<file path="src/rtl/uart_receiver.sv">
// uart_receiver: 8N1 serial deserialiser, optional parity via UART_PARITY_EN.
// Emits a byte plus 1-cycle dataValid, frameError and (optional) parityError.
module uart_receiver #(
  parameter int CLKS_PER_BIT = 868,
  parameter bit PARITY_ODD   = 1'b0
) (
  input  logic       clk,
  input  logic       reset,
  input  logic       rx,
  output logic [7:0] data,
  output logic       dataValid,
  output logic       frameError,
  output logic       busy
`ifdef UART_PARITY_EN
  ,
  output logic       parityError
`endif
);

  localparam int CW = $clog2(CLKS_PER_BIT);
  localparam logic [CW-1:0] LAST = CW'(CLKS_PER_BIT - 1);
  localparam logic [CW-1:0] HALF = CW'(CLKS_PER_BIT / 2 - 1);

  typedef enum logic [2:0] {
    S_IDLE,
    S_START,
    S_DATA,
`ifdef UART_PARITY_EN
    S_PARITY,
`endif
    S_STOP,
    S_BREAK
  } state_t;

  state_t state, state_n;
  logic          rx_meta, rxs;
  logic [CW-1:0] cnt, cnt_n;
  logic [2:0]    idx, idx_n;
  logic [7:0]    shift, shift_n;
  logic [7:0]    data_n;
  logic          dv_n, fe_n, busy_n;

`ifdef UART_PARITY_EN
  logic pbad, pbad_n, pe_n;
`else
  // PARITY_ODD only matters when parity is compiled in
  logic unused_parity_odd;
  assign unused_parity_odd = PARITY_ODD;
`endif

  // two-flop synchroniser; line idles high
  always_ff @(posedge clk or negedge reset) begin
    if (!reset) begin
      rx_meta <= 1'b1;
      rxs     <= 1'b1;
    end else begin
      rx_meta <= rx;
      rxs     <= rx_meta;
    end
  end

  // state, counters and registered outputs
  always_ff @(posedge clk or negedge reset) begin
    if (!reset) begin
      state      <= S_IDLE;
      cnt        <= '0;
      idx        <= '0;
      shift      <= '0;
      data       <= '0;
      dataValid  <= 1'b0;
      frameError <= 1'b0;
      busy       <= 1'b0;
`ifdef UART_PARITY_EN
      pbad        <= 1'b0;
      parityError <= 1'b0;
`endif
    end else begin
      state      <= state_n;
      cnt        <= cnt_n;
      idx        <= idx_n;
      shift      <= shift_n;
      data       <= data_n;
      dataValid  <= dv_n;
      frameError <= fe_n;
      busy       <= busy_n;
`ifdef UART_PARITY_EN
      pbad        <= pbad_n;
      parityError <= pe_n;
`endif
    end
  end

  // next-state and next-output logic
  always_comb begin
    state_n = state;
    cnt_n   = cnt + CW'(1);
    idx_n   = idx;
    shift_n = shift;
    data_n  = data;
    dv_n    = 1'b0;
    fe_n    = 1'b0;
    busy_n  = busy;
`ifdef UART_PARITY_EN
    pbad_n  = pbad;
    pe_n    = 1'b0;
`endif
    unique case (state)
      S_IDLE: begin
        cnt_n = '0;
        if (!rxs) state_n = S_START;
      end
      S_START: begin
        if (cnt == HALF) begin
          cnt_n = '0;
          if (rxs) begin
            state_n = S_IDLE;
          end else begin
            state_n = S_DATA;
            busy_n  = 1'b1;
            idx_n   = '0;
          end
        end
      end
      S_DATA: begin
        if (cnt == LAST) begin
          cnt_n        = '0;
          shift_n[idx] = rxs;
          if (idx == 3'd7) begin
`ifdef UART_PARITY_EN
            state_n = S_PARITY;
`else
            state_n = S_STOP;
`endif
          end else begin
            idx_n = idx + 3'd1;
          end
        end
      end
`ifdef UART_PARITY_EN
      S_PARITY: begin
        if (cnt == LAST) begin
          cnt_n   = '0;
          pbad_n  = rxs != (^shift ^ PARITY_ODD);
          state_n = S_STOP;
        end
      end
`endif
      S_STOP: begin
        if (cnt == LAST) begin
          cnt_n  = '0;
          busy_n = 1'b0;
          if (rxs) begin
            state_n = S_IDLE;
`ifdef UART_PARITY_EN
            if (pbad) begin
              pe_n = 1'b1;
            end else begin
              data_n = shift;
              dv_n   = 1'b1;
            end
`else
            data_n = shift;
            dv_n   = 1'b1;
`endif
          end else begin
            fe_n    = 1'b1;
            state_n = S_BREAK;
          end
        end
      end
      S_BREAK: begin
        cnt_n = '0;
        if (rxs) state_n = S_IDLE;
      end
      default: begin
        cnt_n   = '0;
        state_n = S_IDLE;
      end
    endcase
  end

endmodule

</file>
<file path="config.mk">
export PLATFORM = asap7
export DESIGN_NAME = uart_receiver
export DESIGN_NICKNAME = d
export VERILOG_FILES = /design/src/rtl/uart_receiver.sv
export SDC_FILE = /design/constraint.sdc
export NUM_CORES = 1
export LEC_CHECK = 0
export BUFFER_PORTS_ARGS = -buffer_cell BUFx4_ASAP7_75t_R
export CAP_MARGIN = 20
export CORE_MARGIN = 2.5
export CORE_UTILIZATION = 65
export CORNER = WC
export CTS_CLUSTER_SIZE = 20
export DETAILED_ROUTE_END_ITERATION = 8
export PLACE_DENSITY_LB_ADDON = 0.08
export SLEW_MARGIN = 20
export SYNTH_ARGS = -nofsm -noshare
export SYNTH_HDL_FRONTEND = slang
export SYNTH_SLANG_ARGS = --single-unit
</file>
<file path="constraint.sdc">
# times in ps, capacitances in fF
create_clock -name clk -period 910 [get_ports clk]
set_clock_uncertainty 15 [all_clocks]
set_input_delay 182 -clock clk [delete_from_list [all_inputs] [get_ports clk]]
set_output_delay 182 -clock clk [all_outputs]
set_load 0.5 [all_outputs]
</file>
<file path="asap7_excerpts/config.mk">
# From asap7/config.mk (excerpt)
# A value set with ?= is a default, which the design's own settings replace.
export DONT_USE_CELLS          = *x1p*_ASAP7* *xp*_ASAP7*
export DONT_USE_CELLS          += SDF* ICG*
export PLACE_DENSITY ?= 0.60
export MIN_ROUTING_LAYER       ?= M2
export MIN_CLK_ROUTING_LAYER   ?= M4
export MAX_ROUTING_LAYER       ?= M7
</file>
<file path="asap7_excerpts/tech.lef">
# From asap7/lef/asap7_tech_1x_201209.lef (excerpt)
LAYER M1
  TYPE ROUTING ;
  DIRECTION VERTICAL ;
  PITCH 0.036 ;
  WIDTH 0.018 ;
END M1
LAYER M2
  TYPE ROUTING ;
  DIRECTION HORIZONTAL ;
  WIDTH 0.018 ;
  PITCH 0.045 0.036 ;
END M2
LAYER M3
  TYPE ROUTING ;
  DIRECTION VERTICAL ;
  PITCH 0.036 ;
  WIDTH 0.018 ;
END M3
LAYER M4
  TYPE ROUTING ;
  DIRECTION HORIZONTAL ;
  PITCH 0.048 ;
  WIDTH 0.024 ;
END M4
LAYER M5
  TYPE ROUTING ;
  DIRECTION VERTICAL ;
  PITCH 0.048 ;
  WIDTH 0.024 ;
END M5
LAYER M6
  TYPE ROUTING ;
  DIRECTION HORIZONTAL ;
  PITCH 0.064 ;
  WIDTH 0.032 ;
END M6
LAYER M7
  TYPE ROUTING ;
  DIRECTION VERTICAL ;
  PITCH 0.064 ;
  WIDTH 0.032 ;
  TYPE ROUTING ;
  DIRECTION VERTICAL ;
END M7
# From asap7/lef/asap7sc7p5t_28_R_1x_220121a.lef (excerpt)
SITE asap7sc7p5t
  CLASS CORE ;
  SIZE 0.054 BY 0.270 ;
END asap7sc7p5t
</file>
<file path="asap7_excerpts/setRC.tcl">
# From asap7/setRC.tcl (excerpt)
# kohm/um and fF/um, for estimates until the routed wires are extracted.
set_layer_rc -layer M2 -resistance 4.62311E-02 -capacitance 1.84542E-01
set_layer_rc -layer M3 -resistance 3.63251E-02 -capacitance 1.53955E-01
set_layer_rc -layer M4 -resistance 2.03083E-02 -capacitance 1.89434E-01
set_layer_rc -layer M5 -resistance 1.93005E-02 -capacitance 1.71593E-01
set_layer_rc -layer M6 -resistance 1.18619E-02 -capacitance 1.76146E-01
set_layer_rc -layer M7 -resistance 1.25311E-02 -capacitance 1.47030E-01
set_wire_rc -signal -resistance 3.23151E-02 -capacitance 1.73323E-01
set_wire_rc -clock -resistance 5.13971E-02 -capacitance 1.44549E-01
</file>
<file path="asap7_excerpts/cells.lib">
/* Excerpt of the cell library that the flow read, with its values unchanged. Cells: for some kinds
   of gate, the type with the most total area after synthesis. Some cells of the worst setup path
   after synthesis are included. Some of that path's arcs have their delay table, in full. Further
   tables are examples, with their first few index points only. All files have the units and
   conditions of the first. Everything else is left out. */
/* asap7/lib/NLDM/asap7sc7p5t_INVBUF_RVT_SS_nldm_220122.lib.gz */
library (asap7sc7p5t_INVBUF_RVT_SS_nldm_211120) {
  delay_model : table_lookup;
  capacitive_load_unit (1,ff);
  leakage_power_unit : "1pW";
  time_unit : "1ps";
  voltage_unit : "1V";
  nom_temperature : 100;
  nom_voltage : 0.63;
  operating_conditions (PVT_0P63V_100C) {
    process : 1;
    temperature : 100;
    voltage : 0.63;
  }
  lu_table_template (delay_template_7x7_x1) {
    variable_1 : input_net_transition;
    variable_2 : total_output_net_capacitance;
  }
  cell (BUFx6f_ASAP7_75t_R) {
    area : 0.1458;
    pin (Y) {
      direction : output;
      function : "A";
      timing () {
        related_pin : "A";
        timing_sense : positive_unate;
        timing_type : combinational;
        cell_rise (delay_template_7x7_x1) {
          index_1 ("5, 10, 20, 40, 80, 160, 320");
          index_2 ("2.88, 5.76, 11.52, 23.04, 46.08, 92.16, 184.32");
          values ( \
            "20.5335, 24.3213, 31.0418, 43.7513, 68.6791, 118.332, 217.476", \
            "22.4354, 26.2877, 32.9521, 45.683, 70.6435, 120.283, 219.439", \
            "26.0903, 29.8465, 36.5101, 49.2132, 74.2049, 123.891, 223.056", \
            "32.6793, 36.4116, 43.1712, 55.8653, 80.8319, 130.511, 229.672", \
            "41.9632, 45.89, 52.7456, 65.4894, 90.5078, 140.126, 239.295", \
            "55.0518, 59.2984, 66.3618, 79.146, 104.113, 153.693, 252.871", \
            "72.2747, 77.3622, 84.9622, 97.9026, 122.668, 172.183, 271.924" \
          );
        }
      }
    }
    pin (A) {
      direction : input;
      capacitance : 1.11924;
    }
  }
  cell (INVx1_ASAP7_75t_R) {
    area : 0.04374;
    leakage_power () {
      value : 707.158;
    }
    pin (Y) {
      direction : output;
      function : "!A";
    }
    pin (A) {
      direction : input;
      capacitance : 0.578766;
    }
  }
}
/* asap7/lib/NLDM/asap7sc7p5t_SEQ_RVT_SS_nldm_220123.lib */
library (asap7sc7p5t_SEQ_RVT_SS_nldm_220123) {
  power_lut_template (passive_power_template_7x1) {
    variable_1 : input_transition_time;
  }
  cell (DFFASRHQNx1_ASAP7_75t_R) {
    area : 0.37908;
    leakage_power () {
      value : 4004.39;
    }
    pin (QN) {
      direction : output;
      function : "IQN";
    }
    pin (CLK) {
      direction : input;
      capacitance : 0.433982;
      internal_power () {
        when : "(!D * !RESETN * !SETN * !QN)";
        rise_power (passive_power_template_7x1) {
          index_1 ("5, 10, 20");
          values ( \
            "0.212268, 0.210696, 0.208206" \
          );
        }
      }
    }
    pin (D) {
      direction : input;
      capacitance : 0.527811;
    }
    pin (RESETN) {
      direction : input;
      capacitance : 0.704025;
    }
    pin (SETN) {
      direction : input;
      capacitance : 1.02641;
    }
    ff (IQN,IQNN) {
      clear : "!SETN";
      clocked_on : "CLK";
      next_state : "!D";
      preset : "!RESETN";
    }
  }
}
/* asap7/lib/NLDM/asap7sc7p5t_SIMPLE_RVT_SS_nldm_211120.lib.gz */
library (asap7sc7p5t_SIMPLE_RVT_SS_nldm_211120) {
  lu_table_template (delay_template_7x7_x1) {
    variable_1 : input_net_transition;
    variable_2 : total_output_net_capacitance;
  }
  cell (AND5x1_ASAP7_75t_R) {
    area : 0.11664;
    pin (Y) {
      direction : output;
      function : "(A * B * C * D * E)";
      timing () {
        related_pin : "D";
        timing_sense : positive_unate;
        timing_type : combinational;
        cell_rise (delay_template_7x7_x1) {
          index_1 ("5, 10, 20, 40, 80, 160, 320");
          index_2 ("5.76, 11.52, 23.04, 46.08, 92.16, 184.32, 368.64");
          values ( \
            "90.91, 128.674, 202.595, 349.888, 644.245, 1232.78, 2409.89", \
            "92.2063, 129.976, 203.894, 351.189, 645.547, 1234.26, 2411.19", \
            "94.3421, 132.114, 206.036, 353.329, 647.687, 1236.22, 2413.33", \
            "97.9564, 135.735, 209.671, 356.964, 651.338, 1239.91, 2416.98", \
            "104.178, 141.967, 215.909, 363.196, 657.557, 1246.3, 2423.2", \
            "114.341, 152.516, 226.56, 373.852, 668.272, 1256.77, 2433.87", \
            "129.3, 167.793, 242.268, 389.783, 684.155, 1272.64, 2449.82" \
          );
        }
      }
    }
    pin (A) {
      direction : input;
      capacitance : 0.481024;
    }
    pin (B) {
      direction : input;
      capacitance : 0.433086;
    }
    pin (C) {
      direction : input;
      capacitance : 0.431762;
    }
    pin (D) {
      direction : input;
      capacitance : 0.431474;
    }
    pin (E) {
      direction : input;
      capacitance : 0.469494;
    }
  }
  cell (NAND2x1_ASAP7_75t_R) {
    area : 0.08748;
    leakage_power () {
      value : 1019.9;
    }
    pin (Y) {
      direction : output;
      function : "(!A) + (!B)";
    }
    pin (A) {
      direction : input;
      capacitance : 0.924899;
    }
    pin (B) {
      direction : input;
      capacitance : 0.924444;
    }
  }
  cell (OR4x1_ASAP7_75t_R) {
    area : 0.10206;
    pin (Y) {
      direction : output;
      function : "(A) + (B) + (C) + (D)";
      timing () {
        related_pin : "D";
        timing_sense : positive_unate;
        timing_type : combinational;
        cell_fall (delay_template_7x7_x1) {
          index_1 ("5, 10, 20, 40, 80, 160, 320");
          index_2 ("0.72, 1.44, 2.88, 5.76, 11.52, 23.04, 46.08");
          values ( \
            "56.8821, 63.1783, 73.3117, 90.016, 119.582, 175.923, 287.422", \
            "57.9101, 64.2198, 74.318, 91.0416, 120.609, 176.954, 288.462", \
            "59.705, 66.0229, 76.118, 92.8381, 122.403, 178.752, 290.258", \
            "62.8918, 69.2171, 79.3043, 96.0238, 125.631, 181.93, 293.455", \
            "68.3739, 74.7798, 84.9038, 101.72, 131.353, 187.615, 299.114", \
            "75.2236, 81.9544, 92.5313, 109.861, 140.027, 196.596, 308.073", \
            "85.4376, 92.6479, 103.887, 121.816, 152.666, 209.758, 321.758" \
          );
        }
      }
    }
    pin (A) {
      direction : input;
      capacitance : 0.553988;
    }
    pin (B) {
      direction : input;
      capacitance : 0.50988;
    }
    pin (C) {
      direction : input;
      capacitance : 0.505853;
    }
    pin (D) {
      direction : input;
      capacitance : 0.524946;
    }
  }
}
</file>
* Cells and area after synthesis, for the excerpt's cell types *
instances and area
  library cell      number  area (µm²)
  DFFASRHQNx1       37      14.026
  INVx1             34      1.487
  NAND2x1           17      1.487
  OR4x1             9       0.919
  AND5x1            6       0.700
  BUFx6f            3       0.437
  other types (24)  101     10.235
  total             207     29.291

* Slew, load and delay along the worst setup path after synthesis *
Ideal clock, no wire load.

launch
  path kind = register to register
  clock arrival at the launching flip-flop = 0.0 ps

arcs
  library cell  arc        transitions   slew at the input (ps)  fanout  load (fF)  cell delay (ps)
  DFFASRHQNx1   CLK to QN  rise to fall  0.0                     6       3.49       106.4
  OR3x1         C to Y     fall to fall  65.8                    1       0.52       52.2
  OR4x1         D to Y     fall to fall  18.1                    1       1.12       62.9
  BUFx6f        A to Y     fall to fall  27.4                    9       5.07       33.9
  NOR2x1        A to Y     fall to rise  16.1                    2       2.15       26.6
  BUFx6f        A to Y     rise to rise  40.8                    10      4.60       35.1
  AND5x1        D to Y     rise to rise  18.0                    1       0.54       59.7
  OA21x2        A2 to Y    rise to rise  23.5                    1       0.53       31.9

at the end point
  arrival time = 408.7 ps
  required time = 861.0 ps
  setup slack = 452.3 ps

==> flow_summary.toml <==
[final_layout]
diodes = 0
syn2layout_area_growth_pct = 12.7
fin_nets = 253
drive_above_1_share_pct = 19.6
fin_util_pct = 76.7

[sta]
slew_headroom_pct = 50.8
rsz0062_at_grt = "false"
hold_ws_ps = 56.0
setup_tns_ps = 0
fin_crit_ps = 524
finalCritPeriodShare_pct = 57.6
hold_viol_final = 0
finalSetupViolCount = 0
worst-slew-pin-transition_ps = 157
max_freq_ghz = 1.91
finalMaxSlewViolations = 0
setup_ws_ps = 386

[global_routing]
grt_use_total_pct = 4.40
grt_overflow = 0
globalRoutem4Util_pct = 1.81
use_m3_pct = 8.46
grt_pass1_vias = 1739
grt_pass1_wl_um = 804
grt.busiest_layer = "M2"
grt_use_m2_pct = 10.3
grt_max_degree = 38

[hold_path]
hold_path.class = "reg -> reg"
hp-start = "rx_meta$_DFF_PN1_"

[job]
max_cap_viol_count = 0

[floorplanning]
start_util_pct = 68.1
ios = 14
core_area_um2 = 43.0
die-area_um2 = 137
die_h_um = 11.7
row_count = 24
die_w_um = 11.7

[worst_setup_path]
required_ps = 941
r2r_start = "cnt[5]$_DFF_PN0_"
arrival_ps = 555
end_kind = "flip-flop"
crit_fanout = 11
startpoint = "cnt[5]$_DFF_PN0_"
r2r_slack_ps = 386
crit_type = "reg -> reg"
worst_setup_path_start_kind = "flip-flop"

[synth]
synth_common_cells = "37 x DFFASRHQNx1, 34 x INVx1, 17 x NAND2x1"
yosysTopAreaCellShare_pct = 47.9
synth_area_leaders = "DFFASRHQNx1 48%, INVx1 5.1%, NAND2x1 5.1%, OR3x1 4.8%, AND3x1 3.9%"
ys_warn_count = 1
syn_area_per_cell_um2 = 0.142
syn_area_um2 = 29.3
async_flop_share_pct = 100
post-synth-top-count-cell = "DFFASRHQNx1"
netlist_instances = 207
synth.distinct_cells = 30
seq_area_frac_synth_pct = 47.9
synth_top_area_cell = "DFFASRHQNx1"
synth_top_flop_cell = "DFFASRHQNx1"
synth_seq_cells = 37

[drt]
firstDrtPassIters = 2
drcViolationCount = 0
drt.antenna.violating_nets = 0
viasPerCell = 6.71
routedWlPerCell_um = 1.60
routed_wl_um = 476
num_vias = 2001
drt-initial-drc-count = 29

[clocking]
path_clk_slew_ps = 49
htreeDepth = 2
hold_buffers = 0
cts_num_sinks = 37
clockRootBuffer = "BUFx2"
cts_resized = 0
cts_tree = "done"
cts_setup_buffers = 0
clockBufferDepth = 2
cts_inserted_buffers = 5
insertion_delay_ps = 77

[place]
place_congestion = 0.514
dp_slack_ps = 398
hpwl_um = 365
io_buffers = 13

[status]
status = "completed"

[pwr]
leakagePower_nw = 359
peakVddDrop_uv = 474
powerDensity_nw_per_um2 = 1320
kinds of logic (layout without fill, tap and decap cells):
family / Yosys count / in the layout / synth area share, %
other: 1 / 37 / 0.149
AOI/OAI and AO/OA: 31 / 31 / 12.1
xor gates and xnor gates: 3 / 3 / 1.64
and+or+nand+nor: 87 / 87 / 28.8
buffers and inverters: 48 / 55 / 9.36
DFF: 37 / 37 / 47.9
worst paths after layout:
| check | endpoint | cells past startpoint |
|---|---|---|
| max reg2reg | data[5]$_DFFE_PN0P_ | 5 |
| min in group asynchronous | cnt[3]$_DFF_PN0_ | 1 |
| max in group asynchronous | rx_meta$_DFF_PN1_ | 1 |
| max | data[5]$_DFFE_PN0P_ | 5 |
| min reg2reg | rxs$_DFF_PN1_ | 1 |
| min | rxs$_DFF_PN1_ | 1 |
registers in the layout, summed over array words and instances (netlist names):
| register | count |
|---|---|
| busy | 1 |
| cnt | 10 |
| data | 8 |
| dataValid | 1 |
| frameError | 1 |
| idx | 3 |
| rx_meta | 1 |
| rxs | 1 |
| shift | 8 |
| state | 3 |
cell type report:
cell class / instances / area, um2
Clock buffer: 7 / 0.612
Multi-Input combinational cell: 121 / 12.5
Fill cell: 235 / 10.0
Sequential cell: 37 / 14.0
Inverter: 35 / 1.55
Tie cell: 37 / 1.62
Timing Repair Buffer: 13 / 1.33
Tap cell: 48 / 1.40
critical path, stage by stage (launching register included):
cell and delay, ps:
DFFASRHQNx1 127, OR3x1 54, OR4x1 93, OR4x1 122
AND2x2 60, AOI21x1 19
routing by layer:
metal	wire, um	share of wire (%)	up-vias
M1	-	-	741
M3	238	50	144
M6	0	0	0
M4	56	12	11
M7	0	0	-
M5	5	1.1	0
M2	176	37	1105
through the flow:
stage / cell area, um2 / total power [W] / std cells
after floorplan: 30.9 / 0.0000242 / 243
after global placement: 32.4 / 0.0000250 / 291
after detailed placement: 32.4 / 0.0000250 / 291
after CTS: 33.0 / 0.0000437 / 298
after global routing: 33.0 / 0.0000449 / 298
final: 33.0 / 0.0000435 / 298
power by group:
group	total, W	switching [W]	internal (W)
registers	0.0000220	0.000000189	0.0000217
logic	0.00000235	0.00000175	0.000000318
clock network	0.0000191	0.0000110	0.00000811
total	0.0000435	0.0000129	0.0000302
cells in the final DEF (no fill, tap or decap), drive strengths merged, types with 3 or more instances in the layout:
master	n
AND2	10
AND3	13
AND5	6
AO21	4
AO22	3
AOI21	9
BUF	20
DFFASRHQN	37
INV	35
NAND2	17
NOR2	4
OA21	9
OR2	4
OR3	16
OR4	9
OR5	4
TIEHI	37
Power figures use the tool's default switching activity.
